`config.mk`:
```
export PLATFORM = ihp-sg13g2
export DESIGN_NAME = serial_adder
export DESIGN_NICKNAME = d
export VERILOG_FILES = /design/src/rtl/serial_adder_pkg.sv /design/src/rtl/full_adder_cell.sv /design/src/rtl/half_adder.sv /design/src/rtl/serial_adder.sv
export SDC_FILE = /design/constraint.sdc
export NUM_CORES = 1
export LEC_CHECK = 0
export BUFFER_PORTS_ARGS = -buffer_cell sg13g2_buf_2
export CELL_PAD_IN_SITES_DETAIL_PLACEMENT = 1
export CELL_PAD_IN_SITES_GLOBAL_PLACEMENT = 1
export CORE_MARGIN = 22
export CORE_UTILIZATION = 51
export CTS_BUF_LIST = sg13g2_buf_8
export CTS_CLUSTER_SIZE = 5
export DETAILED_ROUTE_END_ITERATION = 6
export GPL_ROUTABILITY_DRIVEN = 0
export PLACE_DENSITY_LB_ADDON = 0.1
export SLEW_MARGIN = 5
export SYNTH_ARGS = -nofsm -noshare
export SYNTH_HDL_FRONTEND = slang
export SYNTH_SLANG_ARGS = --single-unit
```
`constraint.sdc`:
```
create_clock -name clk_i -period 1.3 [get_ports clk_i]
set_input_delay 0.325 -clock clk_i [delete_from_list [all_inputs] [get_ports clk_i]]
set_output_delay 0.325 -clock clk_i [all_outputs]
set_load 0.1 [all_outputs]
```
`src/rtl/serial_adder_pkg.sv`:
```
// Shared types and constants for the bit-serial adder.
package serial_adder_pkg;

    typedef enum logic [1:0] {StIdle, StRun, StDone} state_e;

    localparam logic RstZero = 1'b0;

    // Bit counter must reach WIDTH-1; keep at least one bit for tiny widths.
    function automatic int unsigned cnt_width(input int unsigned width);
        return (width > 1) ? $clog2(width) : 1;
    endfunction

endpackage

```
`src/rtl/full_adder_cell.sv`:
```
// One-bit full adder built from two half adders and an OR for the carry.
module full_adder_cell (
    input  logic a_i,
    input  logic b_i,
    input  logic cin_i,
    output logic s_o,
    output logic c_o
);

    logic s0, c0, c1;

    half_adder u_ha0 (
        .a_i (a_i),
        .b_i (b_i),
        .s_o (s0),
        .c_o (c0)
    );

    half_adder u_ha1 (
        .a_i (s0),
        .b_i (cin_i),
        .s_o (s_o),
        .c_o (c1)
    );

    assign c_o = c0 | c1;

endmodule

```
`src/rtl/half_adder.sv`:
```
// One-bit half adder; building block of the full-adder cell.
module half_adder (
    input  logic a_i,
    input  logic b_i,
    output logic s_o,
    output logic c_o
);

    assign s_o = a_i ^ b_i;
    assign c_o = a_i & b_i;

endmodule

```
`src/rtl/serial_adder.sv`:
```
// LSB-first bit-serial adder with valid/ready handshakes on both sides.
// Define SERIAL_ADDER_OVF_EN to add the signed-overflow output ovf_o.
module serial_adder
    import serial_adder_pkg::*;
#(
    parameter int unsigned WIDTH = 8
) (
    input  logic             clk_i,
    input  logic             rst_ni,
    input  logic             in_valid_i,
    output logic             in_ready_o,
    input  logic [WIDTH-1:0] a_i,
    input  logic [WIDTH-1:0] b_i,
    input  logic             cin_i,
    output logic             out_valid_o,
    input  logic             out_ready_i,
    output logic [WIDTH-1:0] sum_o,
    output logic             cout_o,
    output logic             busy_o
`ifdef SERIAL_ADDER_OVF_EN
    ,
    output logic             ovf_o
`endif
);

    localparam int unsigned CntW = cnt_width(WIDTH);
    localparam logic [CntW-1:0] LastBit = CntW'(WIDTH - 1);

    state_e            state_q, state_d;
    logic [WIDTH-1:0]  a_sh_q, a_sh_d, b_sh_q, b_sh_d, sum_sh_q, sum_sh_d;
    logic [WIDTH-1:0]  sum_q, sum_d;
    logic [CntW-1:0]   cnt_q, cnt_d;
    logic              carry_q, carry_d, cout_q, cout_d;
    logic              fa_s, fa_c;
`ifdef SERIAL_ADDER_OVF_EN
    logic              ovf_q, ovf_d;
`endif

    full_adder_cell u_fa (
        .a_i   (a_sh_q[0]),
        .b_i   (b_sh_q[0]),
        .cin_i (carry_q),
        .s_o   (fa_s),
        .c_o   (fa_c)
    );

    always_comb begin
        state_d  = state_q;
        a_sh_d   = a_sh_q;
        b_sh_d   = b_sh_q;
        sum_sh_d = sum_sh_q;
        carry_d  = carry_q;
        cnt_d    = cnt_q;
        sum_d    = sum_q;
        cout_d   = cout_q;
`ifdef SERIAL_ADDER_OVF_EN
        ovf_d    = ovf_q;
`endif
        unique case (state_q)
            StIdle: begin
                if (in_valid_i) begin
                    a_sh_d  = a_i;
                    b_sh_d  = b_i;
                    carry_d = cin_i;
                    cnt_d   = '0;
`ifdef SERIAL_ADDER_OVF_EN
                    ovf_d   = RstZero;
`endif
                    state_d = StRun;
                end
            end
            StRun: begin
                sum_sh_d = {fa_s, sum_sh_q[WIDTH-1:1]};
                a_sh_d   = {RstZero, a_sh_q[WIDTH-1:1]};
                b_sh_d   = {RstZero, b_sh_q[WIDTH-1:1]};
                carry_d  = fa_c;
                cnt_d    = cnt_q + CntW'(1);
                if (cnt_q == LastBit) begin
                    sum_d   = sum_sh_d;
                    cout_d  = fa_c;
                    cnt_d   = '0;
`ifdef SERIAL_ADDER_OVF_EN
                    // carry_q is the carry into the MSB on the last bit.
                    ovf_d   = carry_q ^ fa_c;
`endif
                    state_d = StDone;
                end
            end
            StDone: begin
                if (out_ready_i) begin
                    state_d = StIdle;
                end
            end
            default: state_d = StIdle;
        endcase
    end

    always_ff @(posedge clk_i or negedge rst_ni) begin
        if (!rst_ni) begin
            state_q  <= StIdle;
            a_sh_q   <= {WIDTH{RstZero}};
            b_sh_q   <= {WIDTH{RstZero}};
            sum_sh_q <= {WIDTH{RstZero}};
            sum_q    <= {WIDTH{RstZero}};
            cnt_q    <= {CntW{RstZero}};
            carry_q  <= RstZero;
            cout_q   <= RstZero;
`ifdef SERIAL_ADDER_OVF_EN
            ovf_q    <= RstZero;
`endif
        end else begin
            state_q  <= state_d;
            a_sh_q   <= a_sh_d;
            b_sh_q   <= b_sh_d;
            sum_sh_q <= sum_sh_d;
            sum_q    <= sum_d;
            cnt_q    <= cnt_d;
            carry_q  <= carry_d;
            cout_q   <= cout_d;
`ifdef SERIAL_ADDER_OVF_EN
            ovf_q    <= ovf_d;
`endif
        end
    end

    assign in_ready_o  = (state_q == StIdle);
    assign out_valid_o = (state_q == StDone);
    assign busy_o      = (state_q != StIdle);
    assign sum_o       = sum_q;
    assign cout_o      = cout_q;
`ifdef SERIAL_ADDER_OVF_EN
    assign ovf_o       = ovf_q;
`endif

endmodule

```
==> impl_metrics.yaml, run 1 <==
status:
  status: "completed"
power:
  pwr-share-seq_pct: 50.9
  switching_power_w: 0.00145
  p_leak_nw: 149
  combPwrFrac_pct: 32.8
  p_sw_share_pct: 29.2
  power.density_nw_per_um2: 1350
  p_clk_share_pct: 16.3
  power.internal_w: 0.00351
  ir_drop_uv: 5360
job:
  maxCapViolations: 0
critical_path:
  reg2regPathDepth: 4
  r2r_setup_slack_ps: 200
  crit_path_cell_trace: "or2_2 -> inv_2 -> buf_2"
  path_buf_inv: 2
  critical_path_arrival_ps: 820
  start_kind: "flop"
  path_max_fanout: 8
  slowest_stage: "dfrbpq_1"
  cpPeakStageDelay_ps: 230
  required_ps: 980
  timing.rr.end: "sum_o[4]$_DFFE_PN0P_"
  critPathCaptureType: "output pin"
  critPathTopFamily: "buffers and inverters"
  rr_startpoint: "state_q[1]$_DFFE_PN0P_"
  criticalPathCategory: "reg2out"
sta:
  tns_ps: 0
  hold_viol: 0
  drv_fanout: 0
  finalSetupViolCount: 0
  tightest_slew_ps: 227
  min_period_ps: 1150
  slew_violations: 0
  maxSlewHeadroom_pct: 91.0
  skew_ps: 1.37
  fmax_ghz: 0.872
  layout_setup_ws_ps: 153
  finalCritPeriodShare_pct: 88.2
  rsz0062_at_grt: "false"
global_routing:
  antenna_found_initial: 0
  grt_max_degree: 9
  grt_overflow: 0
  grt_pass1_wl_um: 8380
  grt_pass1_vias: 1253
  track_usage_pct: 5.23
route:
  dr.first_iter.drc_count: 27
  ant_nets: 0
  wl_um: 5450
  drt-wirelength-per-cell_um: 30.5
  routed-via-count: 1117
  vias_per_cell: 6.24
  drc: 0
  drt_pass1_iterations: 4
floorplan:
  pin_count: 33
  start_util_pct: 53.1
  core_um2: 5910
  die_y_um: 122
  rows: 20
  num_tap_cells: 0
  die_area_um2: 15000
  die-width_um: 122
clock_tree:
  clock-sinks: 38
  clockRootBuffer: "buf_8"
  clkTransAtPathRegs_ps: 30
  cts_buffers: 9
  cts_resized: 0
  clock_latency_ps: 170
  clockBufferDepth: 2
  h-tree-depth: 3
  cts_tree: "built"
  cts_hold_buf: 0
  cts_setup_buffers: 0
layout:
  stdcell_area_um2: 3670
  diodes: 0
  post-route-util_pct: 62.1
  syn_to_final_growth_pct: 17.0
  drive_above_1_share_pct: 26.3
  final_nets: 200
synthesis:
  syn_avg_cell_area_um2: 24.5
  synthXorXnorAreaFrac_pct: 0.924
  yosysWarningCount: 1
  synth-seq-area-share_pct: 59.3
  synth-seq-cells: 38
  synth_comb_area_leader: "multiplexers"
  synth_compound_area_share_pct: 2.95
  synth.distinct_cells: 19
  synthMuxAreaShare_pct: 27.7
  syn-num-nets: 149
  synth_area_um2: 3140
  synth-simple-area-share_pct: 5.55
  postSynthCellCount: 128
min_path:
  whs_endpoint: "b_sh_q[7]$_DFFE_PN0P_"
  hp-class: "reg2reg"
  holdPathStages: 2
  hold_start: "b_sh_q[7]$_DFFE_PN0P_"
placement:
  placedInstanceArea_um2: 3450
  pre_cts_slack_ps: 181
  hpwl_um: 4210
  numPortBuffers: 32
worst max-delay path by stage:
stage	start	depth (start not counted)	to	slack [ps]
floorplan	state_q[1]$_DFFE_PN0P_	3	in_ready_o	160
global placement	in_valid_i	5	b_sh_q[4]$_DFFE_PN0P_	210
detailed placement	in_valid_i	5	b_sh_q[4]$_DFFE_PN0P_	180
CTS	state_q[1]$_DFFE_PN0P_	3	in_ready_o	140
global route	state_q[0]$_DFFE_PN0P_	4	sum_o[3]$_DFFE_PN0P_	100
finish	state_q[1]$_DFFE_PN0P_	3	in_ready_o	150
power by group through the flow:
| stage | clock network (W) | logic, W | registers (W) |
|---|---|---|---|
| 3_3_place_gp | 0 | 0.00160 | 0.00251 |
| 2_1_floorplan | 0 | 0.000955 | 0.00290 |
| 6_report | 0.000808 | 0.00162 | 0.00252 |
| 5_1_grt | 0.000869 | 0.00172 | 0.00257 |
| 3_5_place_dp | 0 | 0.00163 | 0.00253 |
| 4_1_cts | 0.000823 | 0.00164 | 0.00253 |
state kept, by name, indices dropped and copies added (netlist names):
signal	count
sum_sh_q	7
sum_o	8
cnt_q	3
carry_q	1
state_q	2
b_sh_q	8
a_sh_q	8
cout_o	1
metrics by stage:
stage          std cells  total power, W  hold slack [ps]
5_1_grt              179         0.00515              324
3_3_place_gp         168         0.00410              290
2_1_floorplan        128         0.00385              267
3_5_place_dp         168         0.00417              298
4_1_cts              179         0.00499              299
6_report             179         0.00496              296
logic make-up (layout without fill, tap and decap cells):
logic type,count (synthesis),in the layout
AO/OA/AOI/OAI,10,10
XOR/XNOR,2,2
buffers and inverters,10,61
flip-flops,38,38
multiplexers,48,48
AND/OR/NAND/NOR,20,20
tightest hold or removal path, cell delays in order (launching register included):
cell and delay [ps]:
dfrbpq_1 180, o21ai_1 40, nand2_1 40
synthesized netlist by cell type:
cell	count	area, um^2
a21oi_1	1	9.07
a22oi_1	1	10.8
buf_2	1	9.07
buf_4	4	58.1
buf_8	1	23.6
dfrbpq_1	38	1860
inv_1	4	21.8
mux2_1	48	871
nand2_1	3	21.8
nand2b_1	5	45.4
nand3_1	2	18.1
nor2_1	4	29.0
nor2_2	1	10.9
nor2b_1	1	9.07
nor2b_2	1	12.7
nor3_1	1	9.07
o21ai_1	8	72.6
or2_1	2	18.1
xnor2_1	2	29.0
final cells by class:
type                            count  area [um^2]
Clock buffer                        9          212
Clock inverter                      2         10.9
Fill cell                         347         2240
Inverter                            4         23.6
Multi-Input combinational cell     80         1170
Sequential cell                    38         1860
Timing Repair Buffer               46          394
layout by cell type, fill, tap and decap left out, drive strengths merged:
cell,count
nand2b,5
xnor2,2
nor3,1
dfrbpq,38
a21oi,1
nand3,2
mux2,48
nor2,5
a22oi,1
or2,2
buf,55
nand2,3
nor2b,2
o21ai,8
inv,6
per-layer routing:
metal	track usage (%)	vias up	wire length [um]
Metal1	-	583	-
Metal2	13.0	526	2940
Metal3	8.49	8	2490
Metal4	0	0	23
Metal5	0	-	0
Note: power is estimated with default switching activity, not from simulation.
==> run 2, diff against run 1 <==
--- a/config.mk
+++ b/config.mk
@@ -14,8 +14,8 @@
 export CTS_CLUSTER_SIZE = 5
 export DETAILED_ROUTE_END_ITERATION = 6
 export GPL_ROUTABILITY_DRIVEN = 0
-export PLACE_DENSITY_LB_ADDON = 0.1
-export SLEW_MARGIN = 5
+export GPL_TIMING_DRIVEN = 0
+export PLACE_DENSITY = 0.89
 export SYNTH_ARGS = -nofsm -noshare
 export SYNTH_HDL_FRONTEND = slang
 export SYNTH_SLANG_ARGS = --single-unit
==> run 2 against run 1 <==
Net effect:
- core utilization rose by 1.7 points
- highest routed layer unchanged
- cell count rose by 1.7%
- largest power group unchanged
- critical path depth rose by 2
==> impl_metrics.yaml, run 2 (synthesized netlist as in run 1, its figures left out) <==
sta:
  fmax_ghz: 0.822
  rsz0062_at_grt: "false"
  drv_fanout: 0
  maxSlewHeadroom_pct: 89.5
  finalSetupViolCount: 0
  slew_violations: 0
  hold_viol: 0
  tightest_slew_ps: 264
  skew_ps: 1.36
  tns_ps: 0
  finalCritPeriodShare_pct: 93.6
  min_period_ps: 1220
route:
  dr.first_iter.drc_count: 43
  drt-wirelength-per-cell_um: 32.1
  routed-via-count: 1165
  ant_nets: 0
  vias_per_cell: 6.40
  drc: 0
  wl_um: 5850
  drt_pass1_iterations: 4
floorplan:
  start_util_pct: 53.1
  pin_count: 33
  rows: 20
  die_y_um: 122
  die_area_um2: 15000
  die-width_um: 122
  core_um2: 5910
  num_tap_cells: 0
layout:
  stdcell_area_um2: 3780
  final_nets: 203
  drive_above_1_share_pct: 29.1
  syn_to_final_growth_pct: 20.3
  regArea_um2: 1860
  final_common_cell: "mux2_1"
  diodes: 0
  multi_input_area_um2: 1170
  n_fill_cell: 335
  final_cell_mix: "mux2_1 (48), dfrbpq_1 (38), buf_2 (31), buf_8 (12), buf_1 (10)"
critical_path:
  slowest_stage: "dfrbpq_1"
  rr_startpoint: "state_q[0]$_DFFE_PN0P_"
  r2r_setup_slack_ps: 110
  worstSetupStartpoint: "state_q[1]$_DFFE_PN0P_"
  timing.rr.end: "sum_o[3]$_DFFE_PN0P_"
  required_ps: 980
  crit_path_cell_trace: "buf_2 -> buf_2 -> or2_2 -> inv_2 -> buf_8"
  criticalPathCategory: "reg2out"
  path_max_fanout: 8
  critical_path_arrival_ps: 890
  reg2regPathDepth: 6
  cpPeakStageDelay_ps: 190
  critPathCaptureType: "output pin"
  endpoint: "in_ready_o"
  cp_common_cell: "buf_2"
  start_kind: "flop"
clock_tree:
  cts_buffers: 9
  cts_tree: "built"
  clockBufferDepth: 2
  clock-sinks: 38
  clock_latency_ps: 170
  clockRootBuffer: "buf_8"
  clkTransAtPathRegs_ps: 30
  h-tree-depth: 3
power:
  ir_drop_uv: 7740
  power.density_nw_per_um2: 1340
  finalPower_w: 0.00507
  p_leak_nw: 148
global_routing:
  grt_pass1_vias: 1338
  track_usage_pct: 5.62
  grt_overflow: 0
  antenna_found_initial: 0
  grt_pass1_wl_um: 9210
  grt_max_degree: 9
job:
  maxCapViolations: 0
placement:
  hpwl_um: 4430
  numPortBuffers: 32
  placedInstanceArea_um2: 3520
min_path:
  hp-class: "reg2reg"
status:
  status: "completed"
run 2: stage by stage:
| step | cells | hold WS [ps] | setup WS [ps] | util, % |
|---|---|---|---|---|
| floorplan | 128 | 267 | 161 | - |
| global placement | 160 | 284 | 250 | 58.1 |
| detailed placement | 171 | 309 | 31.8 | 59.5 |
| CTS | 182 | 317 | 40.1 | 63.6 |
| global route | 182 | 322 | 14.5 | 63.9 |
| finish | 182 | 317 | 83.3 | 63.9 |
run 2: layout make-up:
type / instances / area share, %
Timing Repair Buffer: 43 / 10.8
Sequential cell: 38 / 49.3
Multi-Input combinational cell: 80 / 31.0
Clock buffer: 9 / 5.62
Clock inverter: 2 / 0.288
Buffer: 6 / 2.40
Inverter: 4 / 0.624
run 2: repair_timing:
action,CTS,global route
hold buffers,0,0
setup endpoints to repair,3,2
resized for setup,4,2
cloned,0,0
setup buffers,0,0
run 2: worst min path at each step:
stage	startpoint	end	slack (ps)	depth (start not counted)
final	a_sh_q[2]$_DFFE_PN0P_	a_sh_q[1]$_DFFE_PN0P_	320	1
after global routing	b_sh_q[6]$_DFFE_PN0P_	b_sh_q[5]$_DFFE_PN0P_	320	1
after CTS	a_sh_q[7]$_DFFE_PN0P_	a_sh_q[7]$_DFFE_PN0P_	320	2
after detailed placement	a_sh_q[7]$_DFFE_PN0P_	a_sh_q[7]$_DFFE_PN0P_	310	2
after global placement	b_sh_q[7]$_DFFE_PN0P_	b_sh_q[7]$_DFFE_PN0P_	280	2
after floorplan	b_sh_q[7]$_DFFE_PN0P_	b_sh_q[7]$_DFFE_PN0P_	270	2
run 2: power breakdown:
part / switching [W] / internal, W
combinational: 0.000959 / 0.000789
sequential: 0.000219 / 0.00229
clock: 0.000304 / 0.000512
total: 0.00148 / 0.00359
run 2: worst max-delay path, delay by kind of cell, from the launching register on:
family / cells / cell delay (ps)
flops: 1 / 190
buf+inv: 4 / 370
simple gates: 1 / 150
run 2: metal layers:
layer | vias up | track usage [%] | wire length [um]
Metal2 | 566 | 15.0 | 3310
Metal4 | 0 | 0 | 47
Metal1 | 591 | - | -
Metal3 | 8 | 8.35 | 2490
Metal5 | - | 0 | 0
==> run 3, diff against run 2 <==
--- a/config.mk
+++ b/config.mk
@@ -9,13 +9,13 @@
 export CELL_PAD_IN_SITES_DETAIL_PLACEMENT = 1
 export CELL_PAD_IN_SITES_GLOBAL_PLACEMENT = 1
 export CORE_MARGIN = 22
-export CORE_UTILIZATION = 51
+export CORE_UTILIZATION = 43
 export CTS_BUF_LIST = sg13g2_buf_8
 export CTS_CLUSTER_SIZE = 5
 export DETAILED_ROUTE_END_ITERATION = 6
 export GPL_ROUTABILITY_DRIVEN = 0
 export GPL_TIMING_DRIVEN = 0
-export PLACE_DENSITY = 0.89
+export PLACE_DENSITY = 0.8
 export SYNTH_ARGS = -nofsm -noshare
 export SYNTH_HDL_FRONTEND = slang
 export SYNTH_SLANG_ARGS = --single-unit
==> constraint.sdc (replaced) <==
create_clock -name clk_i -period 1 [get_ports clk_i]
set_input_delay 0 -clock clk_i [delete_from_list [all_inputs] [get_ports clk_i]]
set_output_delay 0 -clock clk_i [all_outputs]
set_load 0.1 [all_outputs]
==> run 3 against run 2 <==
Net effect:
- cell count rose by 2.2%
- critical path depth did not move
- register-to-register slack got worse by 40 ps
- first-iteration DRC count rose by 4.7%
- clock skew rose by 1.2 ps
- final area rose by 1.7%
- hold slack got worse by 290 ps
- critical endpoint is now sum_o[2]$_DFFE_PN0P_
- largest cell class unchanged
- largest power group unchanged
==> impl_metrics.yaml, run 3 (synthesized netlist as in run 1, its figures left out) <==
global_routing:
  grt_pass1_wl_um: 8220
  track_usage_pct: 4.73
  grt_max_degree: 9
  grt_overflow: 0
  antenna_found_initial: 0
  grt_pass1_vias: 1221
layout:
  syn_to_final_growth_pct: 22.4
  post-route-util_pct: 54.4
  final_common_cell: "mux2_1"
  diodes: 0
  drive_above_1_share_pct: 32.8
  final_cell_mix: "mux2_1 (48), dfrbpq_1 (34), buf_2 (31), buf_8 (11), buf_4 (10)"
  final_nets: 207
  instances_no_fill: 186
route:
  drt_pass1_iterations: 4
  drt-wirelength-per-cell_um: 29.9
  vias_per_cell: 5.90
  drc: 0
  ant_nets: 0
  dr.first_iter.drc_count: 45
  routed-via-count: 1097
  wl_um: 5560
floorplan:
  core_um2: 7070
  die_area_um2: 16800
  die_y_um: 129
  pin_count: 33
  die-width_um: 129
  start_util_pct: 44.5
  num_tap_cells: 0
  rows: 22
power:
  power.density_nw_per_um2: 1730
  ir_drop_uv: 8000
  p_clk_share_pct: 16.1
  power.internal_w: 0.00473
  combPwrFrac_pct: 34.8
  p_leak_nw: 214
  switching_power_w: 0.00191
  pwr-share-seq_pct: 49.1
  p_sw_share_pct: 28.7
sta:
  slew_violations: 0
  tightest_slew_ps: 237
  maxSlewHeadroom_pct: 90.6
  tns_ps: 0
  finalCritPeriodShare_pct: 93.4
  rsz0062_at_grt: "false"
  min_period_ps: 934
  finalSetupViolCount: 0
  fmax_ghz: 1.07
  drv_fanout: 0
  skew_ps: 2.53
  hold_viol: 0
placement:
  hpwl_um: 4240
  dp.cells: 171
  numPortBuffers: 32
critical_path:
  critPathCaptureType: "flop"
  path_buf_inv: 2
  reg2regPathDepth: 5
  cp_common_cell: "buf_8"
  criticalPathCategory: "reg2reg"
  endpoint: "sum_o[2]$_DFFE_PN0P_"
  r2r_setup_slack_ps: 70
  slowest_stage: "dfrbpq_2"
  critPathTopFamily: "simple AND/OR/NAND/NOR gates"
  rr_startpoint: "cnt_q[0]$_DFFE_PN0P_"
  worstSetupStartpoint: "cnt_q[0]$_DFFE_PN0P_"
  crit_path_cell_trace: "nand3_1 -> nor2_2 -> buf_8 -> buf_8 -> mux2_1"
  path_max_fanout: 8
  cpPeakStageDelay_ps: 210
  start_kind: "flop"
  crit_cells: 5
  critical_path_arrival_ps: 980
  timing.rr.end: "sum_o[2]$_DFFE_PN0P_"
  required_ps: 1050
clock_tree:
  cts_buffers: 9
  clock-sinks: 38
  clockBufferDepth: 2
  cts_tree: "built"
  clock_latency_ps: 170
  clkTransAtPathRegs_ps: 30
  clockRootBuffer: "buf_8"
  h-tree-depth: 3
status:
  status: "completed"
min_path:
  hp-class: "in2reg"
job:
  maxCapViolations: 0
-- run 3: changes by cell type in the layout (fill, tap and decap cells not counted), sizes merged --
cell,delta
buf,+3
dlygate4sd3,+1
-- run 3: worst min path at each step --
stage	depth (start not counted)	to	start
after CTS	3	state_q[1]$_DFFE_PN0P_	out_ready_i
after global placement	3	b_sh_q[7]$_DFFE_PN0P_	b_i[7]
final	3	state_q[1]$_DFFE_PN0P_	out_ready_i
after detailed placement	3	b_sh_q[7]$_DFFE_PN0P_	b_i[7]
after floorplan	0	a_sh_q[0]$_DFFE_PN0P_	rst_ni
after global routing	3	state_q[1]$_DFFE_PN0P_	out_ready_i
-- run 3: routing by layer --
| layer | wire length (um) | up-vias | track usage [%] |
|---|---|---|---|
| Metal5 | 0 | - | 0 |
| Metal4 | 31 | 0 | 0 |
| Metal3 | 2380 | 7 | 7.29 |
| Metal2 | 3150 | 492 | 12.3 |
| Metal1 | - | 598 | - |
-- run 3: stage by stage --
stage	area, um^2	worst slack, ps	hold WS, ps	power [W]
2_1_floorplan	3150	-98.4	97.0	0.00501
3_3_place_gp	3440	113	180	0.00538
3_5_place_dp	3520	-176	183	0.00550
4_1_cts	3790	3.98	23.2	0.00662
5_1_grt	3840	5.33	23.6	0.00688
6_report	3840	65.8	22.9	0.00663
-- run 3: power by group through the flow --
stage | registers (W) | logic [W] | clock network (W)
2_1_floorplan | 0.00377 | 0.00124 | 0
3_3_place_gp | 0.00325 | 0.00213 | 0
3_5_place_dp | 0.00328 | 0.00222 | 0
4_1_cts | 0.00328 | 0.00227 | 0.00108
5_1_grt | 0.00331 | 0.00243 | 0.00114
6_report | 0.00326 | 0.00231 | 0.00107
-- run 3: repair_timing --
item / 4_1_cts / 5_1_grt
endpoints found under the hold margin: 1 / 0
gates resized for setup: 10 / 7
pin swaps: 1 / 2
endpoints found under the setup margin: 27 / 27
hold buffers: 1 / 0
setup buffers: 0 / 3
-- run 3: final cells by class --
cell class / instances / area, um^2
plain buffers: 6 / 90.7
clock buffers: 9 / 212
clock inverters: 2 / 10.9
fillers: 433 / 3220
inverters: 4 / 23.6
multi-input cells: 80 / 1170
flip-flops and latches: 38 / 1870
repair buffers: 47 / 464
-- run 3: tightest hold or removal path: stages --
cell	delay (ps)
buf_2	50
nand2b_1	60
nand2b_1	40
